File: src/rtl/baser_pkg.sv
// Shared constants for the BASE-R 256b/257b transmit path.
package baser_pkg;

    localparam int DATA_WIDTH = 64;
    localparam int TC_WIDTH   = 4 * DATA_WIDTH + 1;

    localparam logic [1:0] SH_DATA = 2'b01;
    localparam logic [1:0] SH_CTRL = 2'b10;

    localparam logic [7:0]            BT_ERROR  = 8'h1E;
    localparam logic [DATA_WIDTH-1:0] BLK_ERROR = {{8{7'h1E}}, BT_ERROR};

endpackage

File: src/rtl/baser_257b_transcoder_if.sv
// Block-in / transcoded-out handshake bundle for the 257b transcoder.
interface baser_257b_transcoder_if;

    logic                              i_valid;
    logic                              o_ready;
    logic [baser_pkg::DATA_WIDTH-1:0]  i_data;
    logic [1:0]                        i_sh;
    logic                              o_valid;
    logic                              i_ready;
    logic [baser_pkg::TC_WIDTH-1:0]    o_tx_coded;

    modport slave (
        input  i_valid, i_data, i_sh, i_ready,
        output o_ready, o_valid, o_tx_coded
    );

    modport master (
        output i_valid, i_data, i_sh, i_ready,
        input  o_ready, o_valid, o_tx_coded
    );

endinterface

File: src/rtl/baser_257b_pack.sv
// Combinational packer: four 64b payloads plus data flags into one 257b word.
module baser_257b_pack
    import baser_pkg::*;
(
    input  logic [3:0][DATA_WIDTH-1:0] blk_i,
    input  logic [3:0]                 is_data_i,
    output logic [TC_WIDTH-1:0]        tc_o
);

    // The first control block drops its low type nibble to make room for the flags.
    always_comb begin
        tc_o = '0;
        if (&is_data_i) begin
            tc_o = {blk_i, 1'b1};
        end else if (!is_data_i[0]) begin
            tc_o = {blk_i[3], blk_i[2], blk_i[1],
                    blk_i[0][DATA_WIDTH-1:8], blk_i[0][7:4], is_data_i, 1'b0};
        end else if (!is_data_i[1]) begin
            tc_o = {blk_i[3], blk_i[2],
                    blk_i[1][DATA_WIDTH-1:8], blk_i[1][7:4], blk_i[0], is_data_i, 1'b0};
        end else if (!is_data_i[2]) begin
            tc_o = {blk_i[3],
                    blk_i[2][DATA_WIDTH-1:8], blk_i[2][7:4], blk_i[1], blk_i[0], is_data_i, 1'b0};
        end else begin
            tc_o = {blk_i[3][DATA_WIDTH-1:8], blk_i[3][7:4],
                    blk_i[2], blk_i[1], blk_i[0], is_data_i, 1'b0};
        end
    end

endmodule

File: src/rtl/baser_257b_transcoder.sv
// Gathers four 66b blocks and emits one registered 257b transcoded block,
// with valid/ready on both sides and running block/error counters.
module baser_257b_transcoder
    import baser_pkg::*;
(
    input  logic                   clk,
    input  logic                   i_rst,
    baser_257b_transcoder_if.slave bus,
    output int                     o_block_count,
    output int                     o_data_count,
    output int                     o_ctrl_count,
    output int                     o_err_count
);

    logic [1:0]                  cnt_q;
    logic [2:0][DATA_WIDTH-1:0]  buf_q;
    logic [2:0]                  flag_q;
    logic                        valid_q;
    logic [TC_WIDTH-1:0]         tc_q;
    logic [TC_WIDTH-1:0]         tc_d;
    int                          blk_cnt_q, data_cnt_q, ctrl_cnt_q, err_cnt_q;

    logic                        sh_bad, in_data, accept, last, drain;
    logic [DATA_WIDTH-1:0]       blk_in;

    always_comb begin
        sh_bad  = (bus.i_sh != SH_DATA) && (bus.i_sh != SH_CTRL);
        in_data = (bus.i_sh == SH_DATA);
        blk_in  = sh_bad ? BLK_ERROR : bus.i_data;
    end

    // Only the 4th block of a group needs the output slot, so stall only then.
    assign bus.o_ready = (cnt_q != 2'd3) || !valid_q || bus.i_ready;
    assign accept      = bus.i_valid && bus.o_ready;
    assign last        = accept && (cnt_q == 2'd3);
    assign drain       = valid_q && bus.i_ready;

    baser_257b_pack u_pack (
        .blk_i     ({blk_in, buf_q}),
        .is_data_i ({in_data, flag_q}),
        .tc_o      (tc_d)
    );

    always_ff @(posedge clk) begin
        if (i_rst) begin
            cnt_q      <= '0;
            buf_q      <= '0;
            flag_q     <= '0;
            valid_q    <= 1'b0;
            tc_q       <= '0;
            blk_cnt_q  <= 0;
            data_cnt_q <= 0;
            ctrl_cnt_q <= 0;
            err_cnt_q  <= 0;
        end else begin
            if (drain) begin
                valid_q <= 1'b0;
                tc_q    <= '0;
            end
            if (accept) begin
                if (last) begin
                    valid_q <= 1'b1;
                    tc_q    <= tc_d;
                    cnt_q   <= '0;
                end else begin
                    buf_q[cnt_q]  <= blk_in;
                    flag_q[cnt_q] <= in_data;
                    cnt_q         <= cnt_q + 2'd1;
                end
                if (sh_bad) begin
                    err_cnt_q <= err_cnt_q + 1;
                end
            end
            if (drain) begin
                blk_cnt_q <= blk_cnt_q + 1;
                if (tc_q[0]) begin
                    data_cnt_q <= data_cnt_q + 1;
                end else begin
                    ctrl_cnt_q <= ctrl_cnt_q + 1;
                end
            end
        end
    end

    assign bus.o_valid    = valid_q;
    assign bus.o_tx_coded = tc_q;
    assign o_block_count  = blk_cnt_q;
    assign o_data_count   = data_cnt_q;
    assign o_ctrl_count   = ctrl_cnt_q;
    assign o_err_count    = err_cnt_q;

endmodule

File: src/flat_wrapper.sv
// flat-port wrapper written by rule: the top's interface ports become plain ports
module baser_257b_transcoder_flat import baser_pkg::*;
  (clk, i_rst, o_block_count, o_data_count, o_ctrl_count, o_err_count, bus_i_valid, bus_i_data, bus_i_sh, bus_i_ready, bus_o_ready, bus_o_valid, bus_o_tx_coded);
  baser_257b_transcoder_if bus_i ();
  input  logic clk;
  input  logic i_rst;
  output int o_block_count;
  output int o_data_count;
  output int o_ctrl_count;
  output int o_err_count;
  input wire logic [$bits(bus_i.i_valid)-1:0] bus_i_valid;
  input wire logic [$bits(bus_i.i_data)-1:0] bus_i_data;
  input wire logic [$bits(bus_i.i_sh)-1:0] bus_i_sh;
  input wire logic [$bits(bus_i.i_ready)-1:0] bus_i_ready;
  output wire logic [$bits(bus_i.o_ready)-1:0] bus_o_ready;
  output wire logic [$bits(bus_i.o_valid)-1:0] bus_o_valid;
  output wire logic [$bits(bus_i.o_tx_coded)-1:0] bus_o_tx_coded;
  assign bus_i.i_valid = bus_i_valid;
  assign bus_i.i_data = bus_i_data;
  assign bus_i.i_sh = bus_i_sh;
  assign bus_i.i_ready = bus_i_ready;
  assign bus_o_ready = bus_i.o_ready;
  assign bus_o_valid = bus_i.o_valid;
  assign bus_o_tx_coded = bus_i.o_tx_coded;
  baser_257b_transcoder u_core (.clk(clk), .i_rst(i_rst), .bus(bus_i), .o_block_count(o_block_count), .o_data_count(o_data_count), .o_ctrl_count(o_ctrl_count), .o_err_count(o_err_count));
endmodule
File: config.mk
export PLATFORM = asap7
export DESIGN_NAME = baser_257b_transcoder_flat
export DESIGN_NICKNAME = d
export VERILOG_FILES = /design/src/rtl/baser_pkg.sv /design/src/rtl/baser_257b_transcoder_if.sv /design/src/rtl/baser_257b_pack.sv /design/src/rtl/baser_257b_transcoder.sv /design/src/flat_wrapper.sv
export SDC_FILE = /design/constraint.sdc
export NUM_CORES = 1
export LEC_CHECK = 0
export BUFFER_PORTS_ARGS = -buffer_cell BUFx2_ASAP7_75t_R
export CAP_MARGIN = 40
export CORE_UTILIZATION = 58
export CORNER = BC
export CTS_CLUSTER_SIZE = 16
export DETAILED_ROUTE_END_ITERATION = 10
export PLACE_DENSITY_LB_ADDON = 0.3
export SLEW_MARGIN = 20
export SYNTH_ARGS = -nofsm -noshare
export SYNTH_HDL_FRONTEND = slang
export SYNTH_SLANG_ARGS = --single-unit
export TNS_END_PERCENT = 10
File: constraint.sdc
# times in ps, capacitances in fF
create_clock -name clk -period 300 [get_ports clk]
set_input_delay 30 -clock clk [delete_from_list [all_inputs] [get_ports clk]]
set_output_delay 30 -clock clk [all_outputs]
set_load 3 [all_outputs]
==> impl_results.md, run 1 <==
* Status: finished with violations
* Failing checks: setup timing
* XOR/XNOR Fraction of Synth Area at 0.0275
* Post-synthesis simple-gate area fraction at 0.248
* Root Driver: BUFx8
* Final Setup Violations at 10
* Number of global-route vias before repair at 27700
* # rows at 97
* Post-Syn Area per Cell at 0.126 um^2
* Flop pwr share at 0.516
* Hold WC Path Type: primary input to flip-flop
* Final Worst Setup Slack at -1.68 ps
* Least-Margin Pin Slew at 161 ps
* Largest family of logic cells by synthesized area: simple AND/OR/NAND/NOR gates
* Comb pwr share at 0.094
* Final WL at 9.87 mm
* Fmax at 3310 MHz
* Synth Register Bits at 583
* Post-CTS Hold Buffers at 73
* Die area at 806 um^2
* Via count at 30400
* Initial Util at 0.586
* LEAKAGE at 313 nW
* Post-cts resize count at 0
* Crit path arrival time at 366 ps
* Post-Syn Area at 404 um^2
* Crit. End Element: flip-flop
* Sw frac at 0.241
* Clock Latency Late Sink at 74 ps
* Die Span Y at 28.4 um
* Crit Path Max Fanout at 94
* Syn_nets at 3280
* Port bufs at 456
* CTS tree: done
* I/O pin count at 457
* Sink Count at 583
* Final hold slack at 5.72 ps
* Period utilisation layout at 1.01
* Diode count at 0
* Detailed placement HPWL at 7.11 mm
* Setup bufs post-CTS at 0
* WL/cell at 2.56 um
* DRC at 0
* First-pass GRT wire length at 14.8 mm
* Headroom to the max-slew limit at 0.498
* Power share of the clock group at 0.390
* Total GRT Usage at 0.141
* Largest net degree at the start of global routing at 95
* Sequential share of the synthesized area at 0.421
* Setup Skew at 7.72 ps
* Post-DRT Antenna Nets at 0
* Post-synthesis adder-cell area fraction at 0
* Slew Limit Fails at 0
* Synthesis Warnings at 1
* Area delta synth->final at 12.1%
* Post-layout util at 0.656
* DR pass1 iterations at 4
* Final Hold Viols at 0
* Vias per inst at 7.87
* Nets at 3683
* RePlAce Congestion at 0.607
* Compound-Gate Fraction of Synth Area at 0.201
* RSZ-0062 raised after global routing: false
* Critical path required time at 364 ps
* Share of flip-flops with an asynchronous set or reset at 0
* CTS clk-pin slew, worst paths at 13 ps
* Unique masters post-synth at 34
* Initial drt markers at 812
* Critical path startpoint category: flip-flop
* CTS buffer count at 42
* Die Wd at 28.4 um
* Fin crit period at 302 ps
* Max VDD drop at 0.00967 V
* Cell Int Power at 4.60 mW
* Gate Count Post-Synth at 3210
* Post-synth top flop: DFFHQNx1
* Bufs on Longest Clock Path at 3
* Core Box Area at 690 um^2
* Setup CP Type: flip-flop to flip-flop
* Power Density at 13400 mW/mm^2
* Share of cells above drive strength 1 at 0.427
* Total grt overflow at 0
* Max cap viols at 0
* H-Tree Depth at 2
* NetSw at 1.46 mW
-- per-stage QoR --
stage | TNS, ps | total power [mW] | area (um^2) | std cells | setup WS, ps
2_1_floorplan | 0 | 3.66 | 404 | 3210 | 77.7
3_3_place_gp | 0 | 3.75 | 434 | 3739 | 30.7
3_5_place_dp | 0 | 3.75 | 434 | 3739 | 27.2
4_1_cts | 0 | 6.05 | 453 | 3859 | 31.3
5_1_grt | 0 | 6.16 | 453 | 3859 | 0.572
6_report | -9.48 | 6.06 | 453 | 3859 | -1.68
-- routing by layer --
layer | up-vias | share of wire | global-route usage | wire length [um]
M7 | - | 0 | 0 | 0
M3 | 2221 | 0.48 | 0.288 | 4750
M4 | 347 | 0.13 | 0.0442 | 1250
M5 | 0 | 0.037 | 0.0317 | 370
M1 | 11400 | - | - | -
M6 | 0 | 0 | 0 | 0
M2 | 16400 | 0.35 | 0.328 | 3500
-- cell type report --
class	count	area, um^2
tap	243	7.09
multi-input combinational	1888	193
clock inverter	1	0.350
timing repair buffer	605	47.2
fill	3423	237
sequential	583	170
inverter	493	21.6
clock buffer	46	13.8
-- critical path: stages, from the launching register on --
cell and delay, ps:
DFFHQNx1 46, OR4x1 49, AND4x2 27, BUFx3 19, BUFx6f 25, OA211x2 63
OA21x2 18
-- registers in the layout, summed over array words and instances (netlist names) --
name	flops
u_core.bus.o_tx_coded	257
u_core.buf_q	192
u_core.o_block_count	32
u_core.o_ctrl_count	32
u_core.o_data_count	32
u_core.o_err_count	32
u_core.flag_q	3
u_core.cnt_q	2
u_core.bus.o_valid	1
-- power groups by stage --
stage               Combinational, mW  Sequential [mW]  Clock (mW)
floorplan                       0.461             3.20           0
global placement                0.536             3.21           0
detailed placement              0.541             3.21           0
CTS                             0.564             3.13        2.36
global route                    0.591             3.13        2.44
finish                          0.569             3.13        2.36
-- placed cells by master (no fill, tap or decap), types with 2 or more instances in the layout --
master | netlist | routed
OR3x2 | 2 | 2
OAI22x1 | 66 | 66
OA211x2 | 323 | 323
AND5x1 | 5 | 5
AND2x2 | 159 | 159
OR4x1 | 63 | 63
AO21x1 | 13 | 13
OR2x2 | 57 | 57
NOR2x1 | 94 | 94
OAI21x1 | 26 | 26
BUFx6f | 14 | 34
OA21x2 | 266 | 266
NAND3x1 | 2 | 2
NOR3x1 | 8 | 8
OR3x1 | 136 | 132
NAND2x1 | 344 | 343
INVx1 | 490 | 489
AND4x1 | 9 | 9
DFFHQNx1 | 583 | 582
BUFx3 | 31 | 42
OR5x1 | 45 | 45
XNOR2x1 | 3 | 3
AOI21x1 | 12 | 12
AO31x2 | 5 | 5
NAND2x2 | 2 | 3
BUFx8 | 0 | 5
INVx2 | 3 | 3
BUFx2 | 193 | 530
BUFx16f | 0 | 40
AND3x1 | 179 | 179
XNOR2x2 | 65 | 65
OR3x4 | 0 | 4
-- synth_stat cells, drive strengths merged (2+ instances only) --
cell type  number  area [um^2]
DFFHQN        583          170
INV           493         21.6
NAND2         346         30.4
OA211         323         37.7
OA21          266         27.1
BUF           246         19.8
AND3          179         15.7
AND2          159         13.9
OR3           138         12.1
NOR2           94         8.22
XNOR2          68         10.9
OAI22          66         9.62
OR4            64         6.55
OR2            57         4.99
OR5            45         5.25
OAI21          26         3.03
AO21           13         1.14
AOI21          12         1.40
AND4           10         1.04
NOR3            8         1.28
AND5            5        0.583
AO31            5         1.17
NAND3           2        0.321
-- cells by family after synthesis --
family,after synthesis
compound gates,712
flops,583
xor+xnor,69
buf+inv,739
simple gates,1107
-- final timing paths --
path / cells after the start / start / slack, ps / end
worst max-delay path: 6 / u_core.cnt_q[0] / -2 / u_core.bus.o_tx_coded[160]
worst min-delay path: 4 / bus_i_data[63] / 6 / u_core.buf_q[127]
worst max register to register: 6 / u_core.cnt_q[0] / -2 / u_core.bus.o_tx_coded[160]
worst min register to register: 1 / u_core.bus.o_tx_coded[86] / 36 / u_core.bus.o_tx_coded[86]
Note: power is estimated with default switching activity, not from simulation.
==> run 2, diff against run 1 <==
CORE_UTILIZATION = 29   (was 58)
clock period = 240 ps   (was 300 ps; I/O delays follow)
==> impl_results.md, run 2 (synthesized netlist as in run 1, its figures left out) <==
* Core Box Area at 0.00138 mm^2 (+100%)
* Crit path arrival time at 306 ps (-60 ps)
* Power Density at 16300 mW/mm^2 (+22%)
* Placed cell area at 446 um^2 (+2.7%)
* Flop pwr share at 0.508 (-0.008)
* Hold WC Path Type: primary input to flip-flop
* CTS clk-pin slew, worst paths at 15 ps (+2 ps)
* Number of global-route vias before repair at 27000 (-2.8%)
* NetSw at 1.95 mW (+34%)
* WL/cell at 2.91 um (+14%)
* Area delta synth->final at 16.5%
* Largest net degree at the start of global routing at 65 (-32%)
* M2 WL at 5.08 mm (+45%)
* Critical path startpoint category: flip-flop
* Diode count at 0 (unchanged)
* Final hold slack at 7.61 ps (+1.89 ps)
* DRC at 0 (unchanged)
* Fin crit period at 237 ps (-64.7 ps)
* Worst hold stages at 5 (+1)
* Max VDD drop at 0.00694 V (-28%)
* Crit. End Element: flip-flop
* Critical Path Start: u_core.cnt_q[0]
* Port bufs at 456 (unchanged)
* Via count at 30500 (+0.41%)
* Period utilisation layout at 0.987 (-0.0184)
* WL M3 at 5.47 mm (+15%)
* H-Tree Depth at 2 (unchanged)
* Die Wd at 39.3 um (+39%)
* Headroom to the max-slew limit at 0.525 (+0.0275)
* Root Driver: BUFx8
* Status: completed
* Initial drt markers at 736 (-9.4%)
* CTS buffer count at 42 (unchanged)
* LEAKAGE at 330 nW (+5.4%)
* Share of cells above drive strength 1 at 0.452 (+0.0242)
* Design Area, Final at 471 um^2 (+3.9%)
* CTS tree: done
* Cell class contributing the biggest share of worst-path delay: simple AND/OR/NAND/NOR gates
* # rows at 137 (+41%)
* Least-Margin Pin Slew at 152 ps (-8.81 ps)
* Final Worst Setup Slack at 3.06 ps (+4.74 ps)
* Die area at 0.00155 mm^2 (+92%)
* Most frequent cells in the layout: BUFx2 (607), DFFHQNx1 (581), INVx1 (489), NAND2x1 (343), OA211x2 (323)
* Nets at 3838 (+4.2%)
* Clock Latency Late Sink at 81 ps (+7 ps)
* Post-layout util at 0.342 (-0.315)
* RePlAce Congestion at 0.566 (-6.6%)
* Buffers and inverters on the worst path at 2 (unchanged)
* Reg2Reg Launch Point: u_core.cnt_q[0]
* Total GRT Usage at 0.0885 (-0.0529)
* First-pass GRT wire length at 17.0 mm (+15%)
* Fmax at 4220 MHz (+27%)
* Critical path required time at 309 ps (-55 ps)
* CP dominant cell by count: BUFx3
* Sink Count at 583 (unchanged)
* Most common cell after layout, fill and taps aside: BUFx2
* Max stage delay cell, worst path: OR3x4
* Comb pwr share at 0.101 (+0.007)
* Die Span Y at 39.3 um (+39%)
* Fillers at 6564 (+92%)
* Total grt overflow at 0 (unchanged)
* Detailed placement HPWL at 8.84 mm (+24%)
* Max cap viols at 0 (unchanged)
* M4 WL at 1.12 mm (-10%)
* Bufs on Longest Clock Path at 3 (unchanged)
* I/O pin count at 457 (unchanged)
* Max incr delay on CP at 50 ps (-13 ps)
* Final WL at 12.0 mm (+21%)
* CP cell instances: OR4x1 -> BUFx3 -> NAND2x2 -> OR3x4 -> BUFx3 -> AND3x1 -> OA21x2
* Max reg flops at 257 (unchanged)
* Critical path depth at 7 (+1)
* DR pass1 iterations at 4 (unchanged)
* Power share of the clock group at 0.391 (about the same)
* Pre-CTS setup slack at 7.78 ps (-19.4 ps)
* Sw frac at 0.254 (+0.0130)
* Cell Int Power at 5.74 mW (+25%)
* Setup Skew at 10.2 ps (+2.46 ps)
* RSZ-0062 raised after global routing: true
* Vias per inst at 7.40 (-5.9%)
* Slew Limit Fails at 0 (unchanged)
* Setup CP Type: flip-flop to flip-flop
* Min-Delay Startpoint: bus_i_data[63]
* Setup bufs post-CTS at 0 (unchanged)
* Reg2Reg Depth at 7 (+1)
* Final Hold Viols at 0 (unchanged)
* Crit Path Max Fanout at 19 (-80%)
* Initial Util at 0.293 (-0.292)
* Final Setup Violations at 0 (-10)
* Post-DRT Antenna Nets at 0 (unchanged)
## run 2: cell count changes in the layout (fill, tap and decap cells not counted), sizes merged
| cell | previous run | this run |
|---|---|---|
| BUF | 651 | 806 |
| INV | 493 | 495 |
| CKINVDC | 1 | 2 |
## run 2: cell type report
cell class,count,area (um^2),share of cell area
sequential,583,170,0.361
clock inverter,4,1.21,0.00257
tap,343,10.0,0.0212
timing repair buffer,760,61.9,0.131
multi-input combinational,1888,193,0.410
inverter,493,21.6,0.0459
clock buffer,46,13.1,0.0279
## run 2: metal layers
layer	global-route usage	share of wire	vias to the layer above
M1	-	-	11700
M2	0.216	0.42	16900
M3	0.169	0.46	1589
M4	0.0318	0.094	276
M5	0.0156	0.024	8
M6	0	0	0
M7	0	0	-
## run 2: worst min-delay path: cells and delay by family
kind,cells,cell delay [ps]
AO/OA/AOI/OAI,1,23
buffers and inverters,3,35
AND/OR/NAND/NOR,1,17
## run 2: path summary, 6_finish.rpt
check / endpoint / slack (ps)
setup / recovery: u_core.bus.o_tx_coded[26] / 3
hold / removal: u_core.buf_q[63] / 8
hold reg to reg: u_core.bus.o_tx_coded[129] / 35
setup reg to reg: u_core.bus.o_tx_coded[26] / 3
## run 2: repair_timing
action	4_1_cts	5_1_grt
hold endpoints to repair	280	0
hold buffers	149	0
gates resized for setup	0	5
endpoints found under the setup margin	0	56
## run 2: power by group through the flow
stage | Combinational, mW | Clock [mW] | Sequential (mW)
final | 0.777 | 3.01 | 3.91
after global routing | 0.814 | 3.15 | 3.91
after CTS | 0.780 | 3.05 | 3.91
after detailed placement | 0.721 | 0 | 4.02
after global placement | 0.720 | 0 | 4.02
after floorplan | 0.577 | 0 | 4.00
## run 2: through the flow
step           instances  setup TNS [ps]  total power, mW
2_1_floorplan       3210               0             4.58
3_3_place_gp        3918               0             4.74
3_5_place_dp        3918               0             4.74
4_1_cts             4117               0             7.74
5_1_grt             4117           -22.3             7.88
6_report            4117               0             7.69
